<file path="src/rtl/msdap_pkg.sv">
`default_nettype none
// ============================================================================
// Module   : msdap_pkg
// Brief    : Shared widths and read-sequencer FSM state encoding.
// Revision : 1.0 - initial release
// ============================================================================
package msdap_pkg;

  localparam int ADDR_W_DEF   = 8;
  localparam int DATA_W_DEF   = 16;
  localparam int MAX_TAPS_DEF = 256;

  typedef enum logic [1:0] {
    IDLE  = 2'd0,
    RUN   = 2'd1,
    DRAIN = 2'd2,
    SKIP  = 2'd3
  } seq_state_e;

endpackage
`default_nettype wire

</file>
<file path="src/rtl/xin_read_sequencer_if.sv">
`default_nettype none
// ============================================================================
// Module   : xin_read_sequencer_if
// Brief    : Frame control, offset stream, memory read port and sample stream.
// Revision : 1.0 - initial release
// ============================================================================
interface xin_read_sequencer_if
  import msdap_pkg::*;
#(
  parameter int ADDR_W = ADDR_W_DEF,
  parameter int DATA_W = DATA_W_DEF
) ();

  logic              start;
  logic [ADDR_W-1:0] wr_ptr;
  logic              zero_flag;
  logic              off_valid;
  logic [ADDR_W-1:0] off;
  logic              off_last;
  logic              off_ready;
  logic              rd_en;
  logic [ADDR_W-1:0] data_rd_addr;
  logic [DATA_W-1:0] xin_data;
  logic              x_valid;
  logic [DATA_W-1:0] x_data;
  logic              x_last;
  logic              x_ready;
  logic              busy;
  logic              done;
  logic              frame_zero;
  logic              err;

  modport master (
    output start, wr_ptr, zero_flag, off_valid, off, off_last, xin_data, x_ready,
    input  off_ready, rd_en, data_rd_addr, x_valid, x_data, x_last,
           busy, done, frame_zero, err
  );

  modport slave (
    input  start, wr_ptr, zero_flag, off_valid, off, off_last, xin_data, x_ready,
    output off_ready, rd_en, data_rd_addr, x_valid, x_data, x_last,
           busy, done, frame_zero, err
  );

endinterface
`default_nettype wire

</file>
<file path="src/rtl/circ_addr_gen.sv">
`default_nettype none
// ============================================================================
// Module   : circ_addr_gen
// Brief    : Holds the frame base address and maps tap offset k to base-k.
// Revision : 1.0 - initial release
// ============================================================================
module circ_addr_gen
  import msdap_pkg::*;
#(
  parameter int ADDR_W = ADDR_W_DEF
) (
  input  logic              clk,
  input  logic              rst_n,
  input  logic              i_load,
  input  logic [ADDR_W-1:0] i_wr_ptr,
  input  logic [ADDR_W-1:0] i_off,
  output logic [ADDR_W-1:0] o_addr
);

  logic [ADDR_W-1:0] r_base;

  always_ff @(posedge clk or negedge rst_n) begin
    if (!rst_n) begin
      r_base <= '0;
    end else if (i_load) begin
      r_base <= i_wr_ptr;
    end
  end

  // Natural ADDR_W-bit wraparound gives the circular-buffer modulo.
  assign o_addr = r_base - i_off;

endmodule
`default_nettype wire

</file>
<file path="src/rtl/xin_read_sequencer.sv">
`default_nettype none
// ============================================================================
// Module   : xin_read_sequencer
// Brief    : Turns per-frame tap offsets into x[n-k] reads and a sample stream.
// Revision : 1.0 - initial release
// ============================================================================
module xin_read_sequencer
  import msdap_pkg::*;
#(
  parameter int ADDR_W   = ADDR_W_DEF,
  parameter int DATA_W   = DATA_W_DEF,
  parameter int MAX_TAPS = MAX_TAPS_DEF
) (
  input  logic                 Sclk,
  input  logic                 Reset_n,
  xin_read_sequencer_if.slave  bus
);

  localparam int c_CNT_W = $clog2(MAX_TAPS + 1);

  seq_state_e         r_state;
  seq_state_e         w_next_state;
  logic [c_CNT_W-1:0] r_tap_cnt;
  logic [ADDR_W-1:0]  w_rd_addr;
  logic [ADDR_W-1:0]  r_last_addr;
  logic [DATA_W-1:0]  r_x_data;
  logic               r_x_valid;
  logic               r_x_last;
  logic               r_done;
  logic               r_frame_zero;
  logic               r_err;
  logic               w_off_ready;
  logic               w_accept;
  logic               w_start_ok;
  logic               w_cap;

  // A start coinciding with done is treated like a start while busy.
  assign w_start_ok = bus.start && (r_state == IDLE) && !r_done;
  assign w_cap      = (r_tap_cnt == c_CNT_W'(MAX_TAPS - 1));

  circ_addr_gen #(
    .ADDR_W (ADDR_W)
  ) u_addr (
    .clk      (Sclk),
    .rst_n    (Reset_n),
    .i_load   (w_start_ok && !bus.zero_flag),
    .i_wr_ptr (bus.wr_ptr),
    .i_off    (bus.off),
    .o_addr   (w_rd_addr)
  );

  always_ff @(posedge Sclk or negedge Reset_n) begin
    if (!Reset_n) begin
      r_state <= IDLE;
    end else begin
      r_state <= w_next_state;
    end
  end

  always_comb begin
    w_next_state = r_state;
    case (r_state)
      IDLE:    if (w_start_ok) w_next_state = bus.zero_flag ? SKIP : RUN;
      RUN:     if (w_accept && (bus.off_last || w_cap)) w_next_state = DRAIN;
      DRAIN:   if (r_x_valid && bus.x_ready) w_next_state = IDLE;
      SKIP:    w_next_state = IDLE;
      default: w_next_state = IDLE;
    endcase
  end

  // Single-stage pipeline: a new offset may enter when the output slot frees.
  always_comb begin
    w_off_ready = 1'b0;
    if (r_state == RUN) begin
      w_off_ready = !r_x_valid || bus.x_ready;
    end
    w_accept = w_off_ready && bus.off_valid;
  end

  always_ff @(posedge Sclk or negedge Reset_n) begin
    if (!Reset_n) begin
      r_tap_cnt    <= '0;
      r_last_addr  <= '0;
      r_x_data     <= '0;
      r_x_valid    <= 1'b0;
      r_x_last     <= 1'b0;
      r_done       <= 1'b0;
      r_frame_zero <= 1'b0;
      r_err        <= 1'b0;
    end else begin
      r_done       <= ((r_state == DRAIN) && r_x_valid && bus.x_ready) || (r_state == SKIP);
      r_frame_zero <= (r_state == SKIP);
      if ((bus.start && !w_start_ok) || (w_accept && w_cap && !bus.off_last)) begin
        r_err <= 1'b1;
      end
      if (w_start_ok) begin
        r_tap_cnt <= '0;
      end else if (w_accept) begin
        r_tap_cnt <= r_tap_cnt + 1'b1;
      end
      if (w_accept) begin
        r_x_valid   <= 1'b1;
        r_x_data    <= bus.xin_data;
        r_x_last    <= bus.off_last || w_cap;
        r_last_addr <= w_rd_addr;
      end else if (bus.x_ready) begin
        r_x_valid <= 1'b0;
      end
    end
  end

  assign bus.off_ready    = w_off_ready;
  assign bus.rd_en        = w_accept;
  assign bus.data_rd_addr = w_accept ? w_rd_addr : r_last_addr;
  assign bus.x_valid      = r_x_valid;
  assign bus.x_data       = r_x_data;
  assign bus.x_last       = r_x_last;
  assign bus.busy         = (r_state != IDLE);
  assign bus.done         = r_done;
  assign bus.frame_zero   = r_frame_zero;
  assign bus.err          = r_err;

endmodule
`default_nettype wire
</file>
<file path="src/flat_wrapper.sv">
// flat-port wrapper written by rule: the top's interface ports become plain ports
module xin_read_sequencer_flat import msdap_pkg::*;
#(
  parameter int ADDR_W   = ADDR_W_DEF,
  parameter int DATA_W   = DATA_W_DEF,
  parameter int MAX_TAPS = MAX_TAPS_DEF
)
  (Sclk, Reset_n, bus_start, bus_wr_ptr, bus_zero_flag, bus_off_valid, bus_off, bus_off_last, bus_xin_data, bus_x_ready, bus_off_ready, bus_rd_en, bus_data_rd_addr, bus_x_valid, bus_x_data, bus_x_last, bus_busy, bus_done, bus_frame_zero, bus_err);
  xin_read_sequencer_if #(.ADDR_W(ADDR_W), .DATA_W(DATA_W)) bus_i ();
  input  logic Sclk;
  input  logic Reset_n;
  input wire logic [$bits(bus_i.start)-1:0] bus_start;
  input wire logic [$bits(bus_i.wr_ptr)-1:0] bus_wr_ptr;
  input wire logic [$bits(bus_i.zero_flag)-1:0] bus_zero_flag;
  input wire logic [$bits(bus_i.off_valid)-1:0] bus_off_valid;
  input wire logic [$bits(bus_i.off)-1:0] bus_off;
  input wire logic [$bits(bus_i.off_last)-1:0] bus_off_last;
  input wire logic [$bits(bus_i.xin_data)-1:0] bus_xin_data;
  input wire logic [$bits(bus_i.x_ready)-1:0] bus_x_ready;
  output wire logic [$bits(bus_i.off_ready)-1:0] bus_off_ready;
  output wire logic [$bits(bus_i.rd_en)-1:0] bus_rd_en;
  output wire logic [$bits(bus_i.data_rd_addr)-1:0] bus_data_rd_addr;
  output wire logic [$bits(bus_i.x_valid)-1:0] bus_x_valid;
  output wire logic [$bits(bus_i.x_data)-1:0] bus_x_data;
  output wire logic [$bits(bus_i.x_last)-1:0] bus_x_last;
  output wire logic [$bits(bus_i.busy)-1:0] bus_busy;
  output wire logic [$bits(bus_i.done)-1:0] bus_done;
  output wire logic [$bits(bus_i.frame_zero)-1:0] bus_frame_zero;
  output wire logic [$bits(bus_i.err)-1:0] bus_err;
  assign bus_i.start = bus_start;
  assign bus_i.wr_ptr = bus_wr_ptr;
  assign bus_i.zero_flag = bus_zero_flag;
  assign bus_i.off_valid = bus_off_valid;
  assign bus_i.off = bus_off;
  assign bus_i.off_last = bus_off_last;
  assign bus_i.xin_data = bus_xin_data;
  assign bus_i.x_ready = bus_x_ready;
  assign bus_off_ready = bus_i.off_ready;
  assign bus_rd_en = bus_i.rd_en;
  assign bus_data_rd_addr = bus_i.data_rd_addr;
  assign bus_x_valid = bus_i.x_valid;
  assign bus_x_data = bus_i.x_data;
  assign bus_x_last = bus_i.x_last;
  assign bus_busy = bus_i.busy;
  assign bus_done = bus_i.done;
  assign bus_frame_zero = bus_i.frame_zero;
  assign bus_err = bus_i.err;
  xin_read_sequencer #(.ADDR_W(ADDR_W), .DATA_W(DATA_W), .MAX_TAPS(MAX_TAPS)) u_core (.Sclk(Sclk), .Reset_n(Reset_n), .bus(bus_i));
endmodule
</file>
<file path="config.mk">
export PLATFORM = ihp-sg13g2
export DESIGN_NAME = xin_read_sequencer_flat
export DESIGN_NICKNAME = d
export VERILOG_FILES = /design/src/rtl/msdap_pkg.sv /design/src/rtl/xin_read_sequencer_if.sv /design/src/rtl/circ_addr_gen.sv /design/src/rtl/xin_read_sequencer.sv /design/src/flat_wrapper.sv
export SDC_FILE = /design/constraint.sdc
export NUM_CORES = 1
export LEC_CHECK = 0
export ABC_AREA = 1
export CAP_MARGIN = 10
export CORE_UTILIZATION = 25
export CTS_BUF_LIST = sg13g2_buf_16
export DETAILED_ROUTE_END_ITERATION = 10
export DONT_BUFFER_PORTS = 1
export SKIP_LAST_GASP = 1
export SLEW_MARGIN = 20
export SYNTH_ARGS = -nofsm -noshare
export SYNTH_HDL_FRONTEND = slang
export SYNTH_SLANG_ARGS = --single-unit
</file>
<file path="constraint.sdc">
create_clock -name Sclk -period 1.2 [get_ports Sclk]
set_input_delay 0.06 -clock Sclk [delete_from_list [all_inputs] [get_ports Sclk]]
set_output_delay 0.06 -clock Sclk [all_outputs]
set_load 0.03 [all_outputs]
</file>
# Yosys cells after proc, flatten, opt, wreduce, memory -nomap -nowiden
# Cells that the tools add are included.
[totals]
ff_bits = 48
elab_cells = 55
output_inout_bits = 32
input_bits = 39
[op_classes]
n_addsub = 2
n_eq_ne = 7
muxes = 11
n_reduce_logical = 25
[ops]
columns = ["operator", "count"]
rows = [
  ["two-way mux 9 bit", 2],
  ["logical AND 1 bit", 11],
  ["adder 9 x 1 -> 9 bit, second input constant", 1],
  ["== test 9 x 8 -> 1 bit, second input constant", 1],
  ["two-way mux 2 bit", 4],
  ["two-way mux 8 bit", 1],
  ["case mux 2 bit (4 select lines)", 1],
  ["subtractor 8 bit", 1],
  ["inequality test 2 x 1 -> 1 bit, second input constant", 3],
  ["nonzero test 2 bit", 3],
  ["zero test 1 bit", 5],
  ["== test 2 bit, second input constant", 2],
  ["logical OR 1 bit", 4],
  ["two-way mux 1 bit", 3],
  ["AND reduction 3 bit", 1],
  ["== test 2 x 1 -> 1 bit, second input constant", 1],
  ["zero test 2 bit", 1],
]

# Logic depth before layout (Yosys ltp)
# Gate-level depths: netlist of run 1.
[depth]
word_depth = 7
mapped_depth = 15
mapped_depth_nobuf = 15

# Hierarchy
# A second synthesis of run 1 with hierarchy kept.
[hier_totals]
cells_unflattened = 195
area_unflattened_um2 = 4009.8
[by_module_without_submodules]
columns = ["mod", "area_per_inst_um2", "seq_area_each_um2", "n_inst", "cells_each"]
rows = [
  ["xin_read_sequencer", 3028.2, 1959.6, 1, 139],
  ["circ_addr_gen", 981.6, 391.9, 1, 56],
]

# Worst setup path before layout of run 1
# No wires, ideal clock.
[synth_path]
path_type = "register -> register"
startpoint = "reg u_core.r_x_valid (netlist: u_core.bus.x_valid)"
endpoint = "reg u_core.r_last_addr[2]"
t_arrival_ns = 1.171
setup_ns = 0.222
synth_period_minus_slack_ns = 1.393
n_path_buf = 2
required_time_ns = 0.978
slack_ns = -0.193
stages_incl_launch_ff = 7
path_cell_list = "dfrbpq_1 a21oi_2 nand2_1 buf_4 inv_4 buf_1 o21ai_1"
[synth_via]
elab_chain_cells = 5
[synth_lines]
columns = ["item", "line_no", "text"]
rows = [
  ["start, declared", "xin_read_sequencer.sv:27", "logic r_x_valid;"],
  ["start signal, assigned", "xin_read_sequencer.sv:85", "r_x_valid <= 1'b0;"],
  ["start signal, assigned", "xin_read_sequencer.sv:102", "r_x_valid <= 1'b1;"],
  ["start signal, assigned", "xin_read_sequencer.sv:107", "r_x_valid <= 1'b0;"],
  ["zero test 1 bit", "xin_read_sequencer.sv:75", "w_off_ready = !r_x_valid || bus.x_ready;"],
  ["logical OR 1 bit", "xin_read_sequencer.sv:75", ""],
  ["two-way mux 1 bit", "xin_read_sequencer.sv:74", "if (r_state == RUN) begin"],
  ["via bus_off_ready", "flat_wrapper.sv:20", "output wire logic [$bits(bus_i.off_ready)-1:0] bus_off_ready;"],
  ["logical AND 1 bit", "xin_read_sequencer.sv:77", "w_accept = w_off_ready && bus.off_valid;"],
  ["via bus_rd_en", "flat_wrapper.sv:21", "output wire logic [$bits(bus_i.rd_en)-1:0] bus_rd_en;"],
  ["two-way mux 8 bit", "n/a", ""],
  ["via bus_data_rd_addr[2]", "flat_wrapper.sv:22", "output wire logic [$bits(bus_i.data_rd_addr)-1:0] bus_data_rd_addr;"],
  ["end signal, assigned", "xin_read_sequencer.sv:105", "r_last_addr <= w_rd_addr;"],
  ["end, declared", "xin_read_sequencer.sv:25", "logic [ADDR_W-1:0] r_last_addr;"],
]
# The timed path passes the listed nets, and every way through them passes these cells.
# A chain may end at the register's enable or synchronous reset.

# Final worst setup path of run 1
[layout_path]
startpoint = "reg u_core.u_addr.r_base[0]"
endpoint = "out bus_data_rd_addr[6]"
[layout_via]
elab_chain_cells = 2
[layout_lines]
columns = ["item", "line_no", "text"]
rows = [
  ["start, declared", "circ_addr_gen.sv:20", "logic [ADDR_W-1:0] r_base;"],
  ["start signal, assigned", "circ_addr_gen.sv:26", "r_base <= i_wr_ptr;"],
  ["subtractor 8 bit", "circ_addr_gen.sv:31", "assign o_addr = r_base - i_off;"],
  ["two-way mux 8 bit", "xin_read_sequencer.sv:114", "assign bus.data_rd_addr = w_accept ? w_rd_addr : r_last_addr;"],
  ["end, declared", "flat_wrapper.sv:22", ""],
]
# Every way passes these cells.

==> results of run 1 <==
cell families after synthesis:
family | count (synthesis) | share of synthesized area, %
AO/OA/AOI/OAI | 19 | 4.61
XOR/XNOR | 11 | 4.06
buffers and inverters | 22 | 3.92
flip-flops | 48 | 59.8
multiplexers | 24 | 11.1
AND/OR/NAND/NOR | 75 | 16.5
sequential cells by signal, indices dropped and copies added, names as in the netlist:
name / flops
u_core.bus.done: 1
u_core.bus.err: 1
u_core.bus.frame_zero: 1
u_core.bus.x_data: 16
u_core.bus.x_last: 1
u_core.bus.x_valid: 1
u_core.r_last_addr: 8
u_core.r_state: 2
u_core.r_tap_cnt: 9
u_core.u_addr.r_base: 8
worst paths after layout:
check	end	from	depth (start not counted)	slack, ns
hold / removal	u_core.u_addr.r_base[7]	Reset_n	0	0.0007
setup / recovery	bus_data_rd_addr[6]	u_core.u_addr.r_base[0]	13	-0.09
min in group Sclk	u_core.bus.x_data[2]	bus_xin_data[2]	1	0.03
setup reg to reg	u_core.r_last_addr[7]	u_core.u_addr.r_base[0]	14	0.10
max in group asynchronous	u_core.bus.x_data[12]	Reset_n	0	1.15
hold reg to reg	u_core.r_tap_cnt[8]	u_core.r_tap_cnt[8]	1	0.28
what timing repair did:
item	CTS	global route
hold endpoints to repair	1	0
hold buffers	1	0
setup buffers	19	4
pin swaps	5	7
endpoints found under the setup margin	8	13
gates resized for setup	10	14
power breakdown:
part	total, mW	internal (mW)	switching (mW)
sequential	3.58	3.06	0.515
combinational	1.65	0.818	0.836
clock	1.59	1.11	0.478
cells in the mapped netlist:
library cell and instances:
xnor2_1 9, buf_2 1, inv_1 12, nor2b_1 5
a22oi_1 2, nor2_2 2, nand3_1 4, inv_2 2
mux2_1 24, buf_1 4, buf_4 1, and3_1 1
o21ai_1 8, nand2_2 9, inv_4 2, xor2_1 2
nor3_1 13, nand2_1 13, a21oi_1 8, a21oi_2 1
nor2_1 18, dfrbpq_1 48, nand2b_1 10
final cells by class:
cell class,instances,area share (%)
flip-flops and latches,48,49.3
multi-input cells,129,30.8
clock buffers,9,8.55
repair buffers,37,8.36
inverters,16,2.13
clock inverters,7,0.798
per-layer routing:
layer,up-vias,routed length [um]
Metal1,781,-
Metal2,672,4040
Metal3,10,3320
Metal4,0,34
Metal5,-,0
critical path: stages, from the launching register on:
cell	delay [ns]
dfrbpq_1	0.18
nor2_2	0.04
o21ai_1	0.14
nand2_2	0.08
nand2_2	0.04
nand2_2	0.05
nand2_2	0.04
nand2_2	0.05
nand2_2	0.04
nand2_2	0.05
nand2_1	0.05
xor2_1	0.12
a21oi_2	0.07
buf_2	0.12
per-stage QoR:
stage                     hold slack (ns)  TNS, ns  util [%]  setup slack [ns]
final                            0.000709   -0.199      31.6           -0.0899
after global routing              0.00534   -0.802      31.6            -0.229
after CTS                         0.00112   -0.311      31.2           -0.0928
after detailed placement            0.152        0      27.4            0.0476
after global placement              0.148        0      27.4            0.0706
after floorplan                     0.142   -0.209         -           -0.0684
==> results.cfg, run 1 <==
[power_and_ir_drop]
leakagePower_nw = 678
peakVddDrop_mv = 13.9
totalPowerFinal_mw = 6.82
p_per_area_nw_per_um2 = 1430

[timing]
drv_slew = 0
hold_viol_final = 0
period_share_pct = 107
setup_violations = 3
drv_fanout = 0
tightest_slew_ns = 0.187
layout_setup_ws_ns = -0.0899
slew_headroom_pct = 92.6
final.min_clock_period_ns = 1.29
clock.fmax_mhz = 775
rsz0062_at_grt = yes
skew_ns = 0.00240

[clock_network]
htree_num_levels = 3
clk_pin_slew_ns = 0.02
clock_tree.buffer_depth = 2
cts_buffers = 9
insertion_delay_ns = 0.16
cts_sinks = 48
cts_tree = done
cts_root_buffer = buf_16

[floorplanning]
ios = 71
die_y_um = 160
n_tap_cell = 0
core_area_um2 = 15100
start_util_pct = 26.0
row_count = 32
die-area_um2 = 25700
die_x_um = 160

[worst_setup_path]
crit_type = flop to output pin
crit_required_ns = 1.14
cp-start-kind = flop
crit_fanout = 2
setup.worst_path.end_class = output pin
arrival_ns = 1.23

[cells_and_area]
drive_gt1_share_pct = 22.4
area_growth_syn_to_layout_pct = 21.6
nets = 280
final_cell_mix = dfrbpq_1, mux2_1, inv_1, buf_1, nor2_1
fin_cells = 246
design_area_um2 = 4780
fillers = 977
antennaDiodeCount = 0
final_common_cell = dfrbpq_1
multiInputGateArea_um2 = 1470
seq_area_um2 = 2360

[global_routing]
use_metal2_pct = 9.74
top_usage_layer = Metal2
grt_antenna_before_repair = 0
grt_pass1_wl_um = 10900
use_metal4_pct = 0
grt_max_degree = 49
gr-total-overflow = 0
grt_pass1_vias = 1503
track_usage_pct = 3.96
use_metal3_pct = 6.48

[route]
totalWireLength_um = 7400
drt-vias-per-instance = 5.95
ant_nets = 0
first_iter_violations = 43
drc_errors = 0
vias = 1463
wl_per_cell_um = 30.1
dr.pass1.iters = 4

[synthesis]
syn_inst = 199
yosys.area.top_type_share_pct = 59.8
synthesis.nets = 238
syn_area_per_cell_um2 = 19.7
synth_cell_types = 23
ys_warn_count = 1
ys_seq_elements = 48
yosysSeqAreaShare_pct = 59.8
synth_area_leaders = dfrbpq_1, mux2_1, nor2_1, xnor2_1, nor3_1
synth.largest_area_cell = dfrbpq_1
netlist_area_um2 = 3930

[placement]
hpwl_um = 5660
port_buffers = 0
dp.cells = 220
dpl-instance-area_um2 = 4130
place.gp.congestion = 0.499

[flow_run]
maxCapViolations = 0

[run_status]
status = finished, violations left
violations = negative setup slack

[hold_path]
hp-class = input pin to async pin
No activity file was read; power rests on OpenSTA's default activity.
==> run 2: changes to the inputs <==
Settings changed: CORE_ASPECT_RATIO from default to 1.5.
==> results.cfg, run 2 (synthesis results as in run 1) <==
[timing]
layout_setup_ws_ns = -0.132
drv_slew = 0
skew_ns = 0.00247
clock.fmax_mhz = 751
rsz0062_at_grt = yes
tightest_slew_ns = 0.239
period_share_pct = 111
hold_viol_final = 1
tns_ns = -0.396
holdWs_ns = -0.000136
slew_headroom_pct = 90.5
drv_fanout = 0
final.min_clock_period_ns = 1.33
setup_violations = 5

[worst_setup_path]
crit_required_ns = 1.14
startpoint = u_core.u_addr.r_base[0]
crit_type = flop to output pin
arrival_ns = 1.27
r2r_slack_ns = -0.06
setup.worst_path.end_class = output pin
rr_endpoint = u_core.r_last_addr[6]
crit_fanout = 2
worstRegToRegCells = 15
rr_startpoint = u_core.u_addr.r_base[0]
crit_path_end = bus_data_rd_addr[7]
cp-start-kind = flop

[global_routing]
track_usage_pct = 4.27
grt_pass1_wl_um = 11700
use_metal4_pct = 0
gr-total-overflow = 0
grt_antenna_before_repair = 0
use_metal2_pct = 10.8
top_usage_layer = Metal2
use_metal3_pct = 6.79
grt_pass1_vias = 1621
grt_max_degree = 41

[route]
first_iter_violations = 61
metal4_length_um = 94
drt-vias-per-instance = 5.78
dr.pass1.iters = 4
totalWireLength_um = 7730
vias = 1508
ant_nets = 0
metal2Wirelength_um = 4220
wl_metal3_um = 3420
drc_errors = 0
wl_per_cell_um = 29.6

[floorplanning]
ios = 71
row_count = 40
die_y_um = 189
n_tap_cell = 0
die-area_um2 = 25900
die_x_um = 137
core_area_um2 = 15400
start_util_pct = 25.5

[cells_and_area]
drive_gt1_share_pct = 21.1
area_growth_syn_to_layout_pct = 24.9
nets = 295
final_cell_mix = dfrbpq_1, buf_1, mux2_1, inv_1, nor2_1
largest_reg_flops = 16
final_common_cell = dfrbpq_1
antennaDiodeCount = 0
design_area_um2 = 4910

[clock_network]
htree_num_levels = 3
clk_pin_slew_ns = 0.02
cts_root_buffer = buf_16
cts_sinks = 48
cts_tree = done
cts_buffers = 9
clock_tree.buffer_depth = 2
insertion_delay_ns = 0.16

[flow_run]
maxCapViolations = 0

[power_and_ir_drop]
p_per_area_nw_per_um2 = 1420
totalPowerFinal_mw = 6.95
leakagePower_nw = 689
peakVddDrop_mv = 13.6

[placement]
port_buffers = 0
dpl-instance-area_um2 = 4140
place_ws_ns = -0.0231
place.gp.congestion = 0.500
hpwl_um = 5630

[run_status]
violations = negative hold slack, negative setup slack
status = finished, violations left

[hold_path]
hp-class = input pin to async pin
-- run 2: worst min-delay path by stage --
stage | end | slack, ns | cells past startpoint
floorplan | u_core.bus.x_valid | 0.14 | 1
global placement | u_core.bus.x_valid | 0.15 | 1
detailed placement | u_core.bus.x_valid | 0.15 | 1
CTS | u_core.r_tap_cnt[2] | 0.0006 | 0
global route | u_core.u_addr.r_base[5] | 0.009 | 0
finish | u_core.u_addr.r_base[5] | -0.0001 | 0
-- run 2: per-layer routing --
metal / share of wire, % / vias up
Metal5: 0 / -
Metal4: 1.2 / 0
Metal3: 44 / 12
Metal2: 55 / 684
Metal1: - / 812
-- run 2: layout make-up --
cell class              count  area (um2)
clock inverters             7        38.1
clock buffers               9         408
fillers                   988       10500
repair buffers             52         535
inverters                  16         102
flip-flops and latches     48        2360
multi-input cells         129        1470
-- run 2: repair_timing --
item | in CTS | in global routing
endpoints found under the setup margin | 9 | 17
pin swaps | 4 | 11
hold buffers | 2 | 2
gates cloned | 0 | 0
setup buffers | 32 | 7
endpoints found under the hold margin | 10 | 4
gates resized for setup | 9 | 18
-- run 2: worst max-delay path, cell delays in order, from the launching register on --
cell and delay [ns]:
dfrbpq_1 0.18, nor2_2 0.04, o21ai_1 0.15, nand2_2 0.08, nand2_2 0.04, nand2_2 0.04, nand2_2 0.04, nand2_2 0.05
nand2_2 0.04, nand2_2 0.05, nand3_1 0.06, nand2_1 0.05, nand2_1 0.04, nand3_1 0.09, nand2_2 0.06, buf_8 0.08
-- run 2: per-stage QoR --
step | cells | utilization [%]
3_5_place_dp | 221 | 26.9
6_report | 261 | 31.9
5_1_grt | 261 | 31.9
4_1_cts | 255 | 31.0
3_3_place_gp | 221 | 26.9
2_1_floorplan | 199 | -
-- run 2: power breakdown --
| group | internal (mW) | switching, mW | total [mW] |
|---|---|---|---|
| logic | 0.879 | 0.879 | 1.76 |
| clock network | 1.11 | 0.508 | 1.62 |
| registers | 3.06 | 0.512 | 3.58 |
| total | 5.05 | 1.90 | 6.95 |
==> run 3: changes to the inputs <==
Clock period 1.2 ns to 1.55 ns, I/O delays scaled along.
==> results.cfg, run 3 (synthesis results as in run 1) <==
[worst_setup_path]
setup.worst_path.end_class = output pin
rr_startpoint = u_core.r_state[1]
cp.depth = 15
path_cells = nor2_2 -> o21ai_1 -> nand2_2 -> nand2_2 -> nand2_2 -> nand2_2 -> nand2_2 -> nand2_2 -> nand2_2 -> nand3_1 -> nand2_1 -> nand2_1 -> nand3_1 -> nand2_2 -> buf_8
crit_buf_inv = 1
cpPeakStageDelay_ns = 0.20
crit_required_ns = 1.47
r2r_slack_ns = 0.29
cp-start-kind = flop
cp_slowest_cell = dfrbpq_2
worstRegToRegCells = 8
crit_type = flop to output pin
crit_fanout = 3
rr_endpoint = u_core.bus.x_data[15]
cp_common_cell = nand2_2
cp_top_family = simple AND/OR/NAND/NOR gates
arrival_ns = 1.33

[placement]
place_ws_ns = 0.191
place.gp.congestion = 0.509
port_buffers = 0
dpl-instance-area_um2 = 4060
hpwl_um = 5690

[timing]
final.min_clock_period_ns = 1.41
hold_viol_final = 0
drv_fanout = 0
setup_violations = 0
holdWs_ns = 0.0165
drv_slew = 0
period_share_pct = 90.8
slew_headroom_pct = 90.7
tightest_slew_ns = 0.232
layout_setup_ws_ns = 0.143
clock.fmax_mhz = 711
skew_ns = 0.00211

[route]
wl_metal3_um = 3440
first_iter_violations = 44
drc_errors = 0
drt-vias-per-instance = 6.19
vias = 1393
dr.pass1.iters = 4
metal4_length_um = 8
ant_nets = 0
totalWireLength_um = 7290
wl_per_cell_um = 32.4
metal2Wirelength_um = 3840

[floorplanning]
start_util_pct = 25.5
die_y_um = 189
die-area_um2 = 25900
die_x_um = 137
core_area_um2 = 15400
row_count = 40
n_tap_cell = 0
ios = 71

[global_routing]
grt_pass1_vias = 1545
grt_pass1_wl_um = 11000
track_usage_pct = 3.98
gr-total-overflow = 0
grt_max_degree = 49
grt_antenna_before_repair = 0

[cells_and_area]
antennaDiodeCount = 0
final_common_cell = dfrbpq_1
fillers = 1040
final_cell_mix = dfrbpq_1, mux2_1, nor2_1, nor3_1
largest_reg_flops = 16
design_area_um2 = 4500
nets = 266
area_growth_syn_to_layout_pct = 14.6
drive_gt1_share_pct = 17.3
seq_area_um2 = 2360
multiInputGateArea_um2 = 1430

[power_and_ir_drop]
totalPowerFinal_mw = 5.08
peakVddDrop_mv = 9.30
p_per_area_nw_per_um2 = 1130
leakagePower_nw = 702

[hold_path]
hp-class = input pin to async pin

[flow_run]
maxCapViolations = 0

[clock_network]
clk_pin_slew_ns = 0.02
cts_tree = done
cts_buffers = 9
cts_root_buffer = buf_16
htree_num_levels = 3
cts_sinks = 48
clock_tree.buffer_depth = 2
insertion_delay_ns = 0.16

[run_status]
status = complete, no violations
[run 3: layout make-up]
cell class                      count  area share [%]
Multi-Input combinational cell    129            31.7
Sequential cell                    48            52.3
Inverter                           16            2.26
Timing Repair Buffer               23            4.67
Clock buffer                        9            9.07
[run 3: timing repair]
| action | 4_1_cts | 5_1_grt |
|---|---|---|
| hold buffers | 1 | 0 |
| endpoints found under the setup margin | 0 | 2 |
| setup buffers | 0 | 1 |
| gates resized for setup | 0 | 3 |
| hold endpoints to repair | 1 | 0 |
[run 3: worst register-to-register path: cells and delay by family (launching register included)]
family	cells	stage delay [ns]
buffers and inverters	4	0.54
flip-flops	1	0.19
multiplexers	1	0.18
AND/OR/NAND/NOR	2	0.17
AO/OA/AOI/OAI	1	0.07
[run 3: worst max path at each step]
stage,startpoint,endpoint,slack [ns]
after floorplan,u_core.bus.x_valid,u_core.r_last_addr[2],0.16
after global placement,u_core.u_addr.r_base[0],bus_data_rd_addr[7],0.16
after detailed placement,u_core.u_addr.r_base[0],bus_data_rd_addr[7],0.19
after CTS,u_core.u_addr.r_base[0],bus_data_rd_addr[7],0.002
after global routing,u_core.u_addr.r_base[0],bus_data_rd_addr[7],-0.01
final,u_core.u_addr.r_base[0],bus_data_rd_addr[7],0.14
[run 3: per-stage QoR]
step | instances | utilization [%] | TNS, ns
floorplan | 199 | - | 0
global placement | 214 | 26.4 | 0
detailed placement | 214 | 26.4 | 0
CTS | 224 | 29.2 | 0
global route | 225 | 29.3 | -0.0130
finish | 225 | 29.3 | 0
[run 3: metal layers]
layer | global-route usage [%] | vias to the layer above | part of all wire (%)
Metal5 | 0 | - | 0
Metal4 | 0 | 0 | 0.11
Metal3 | 6.75 | 6 | 47
Metal2 | 9.51 | 645 | 53
Metal1 | - | 742 | -
[run 3: power by group]
| part | switching (mW) | internal (mW) | total (mW) |
|---|---|---|---|
| Combinational | 0.570 | 0.508 | 1.08 |
| Sequential | 0.424 | 2.37 | 2.79 |
| Clock | 0.363 | 0.843 | 1.21 |
| Total | 1.36 | 3.72 | 5.08 |
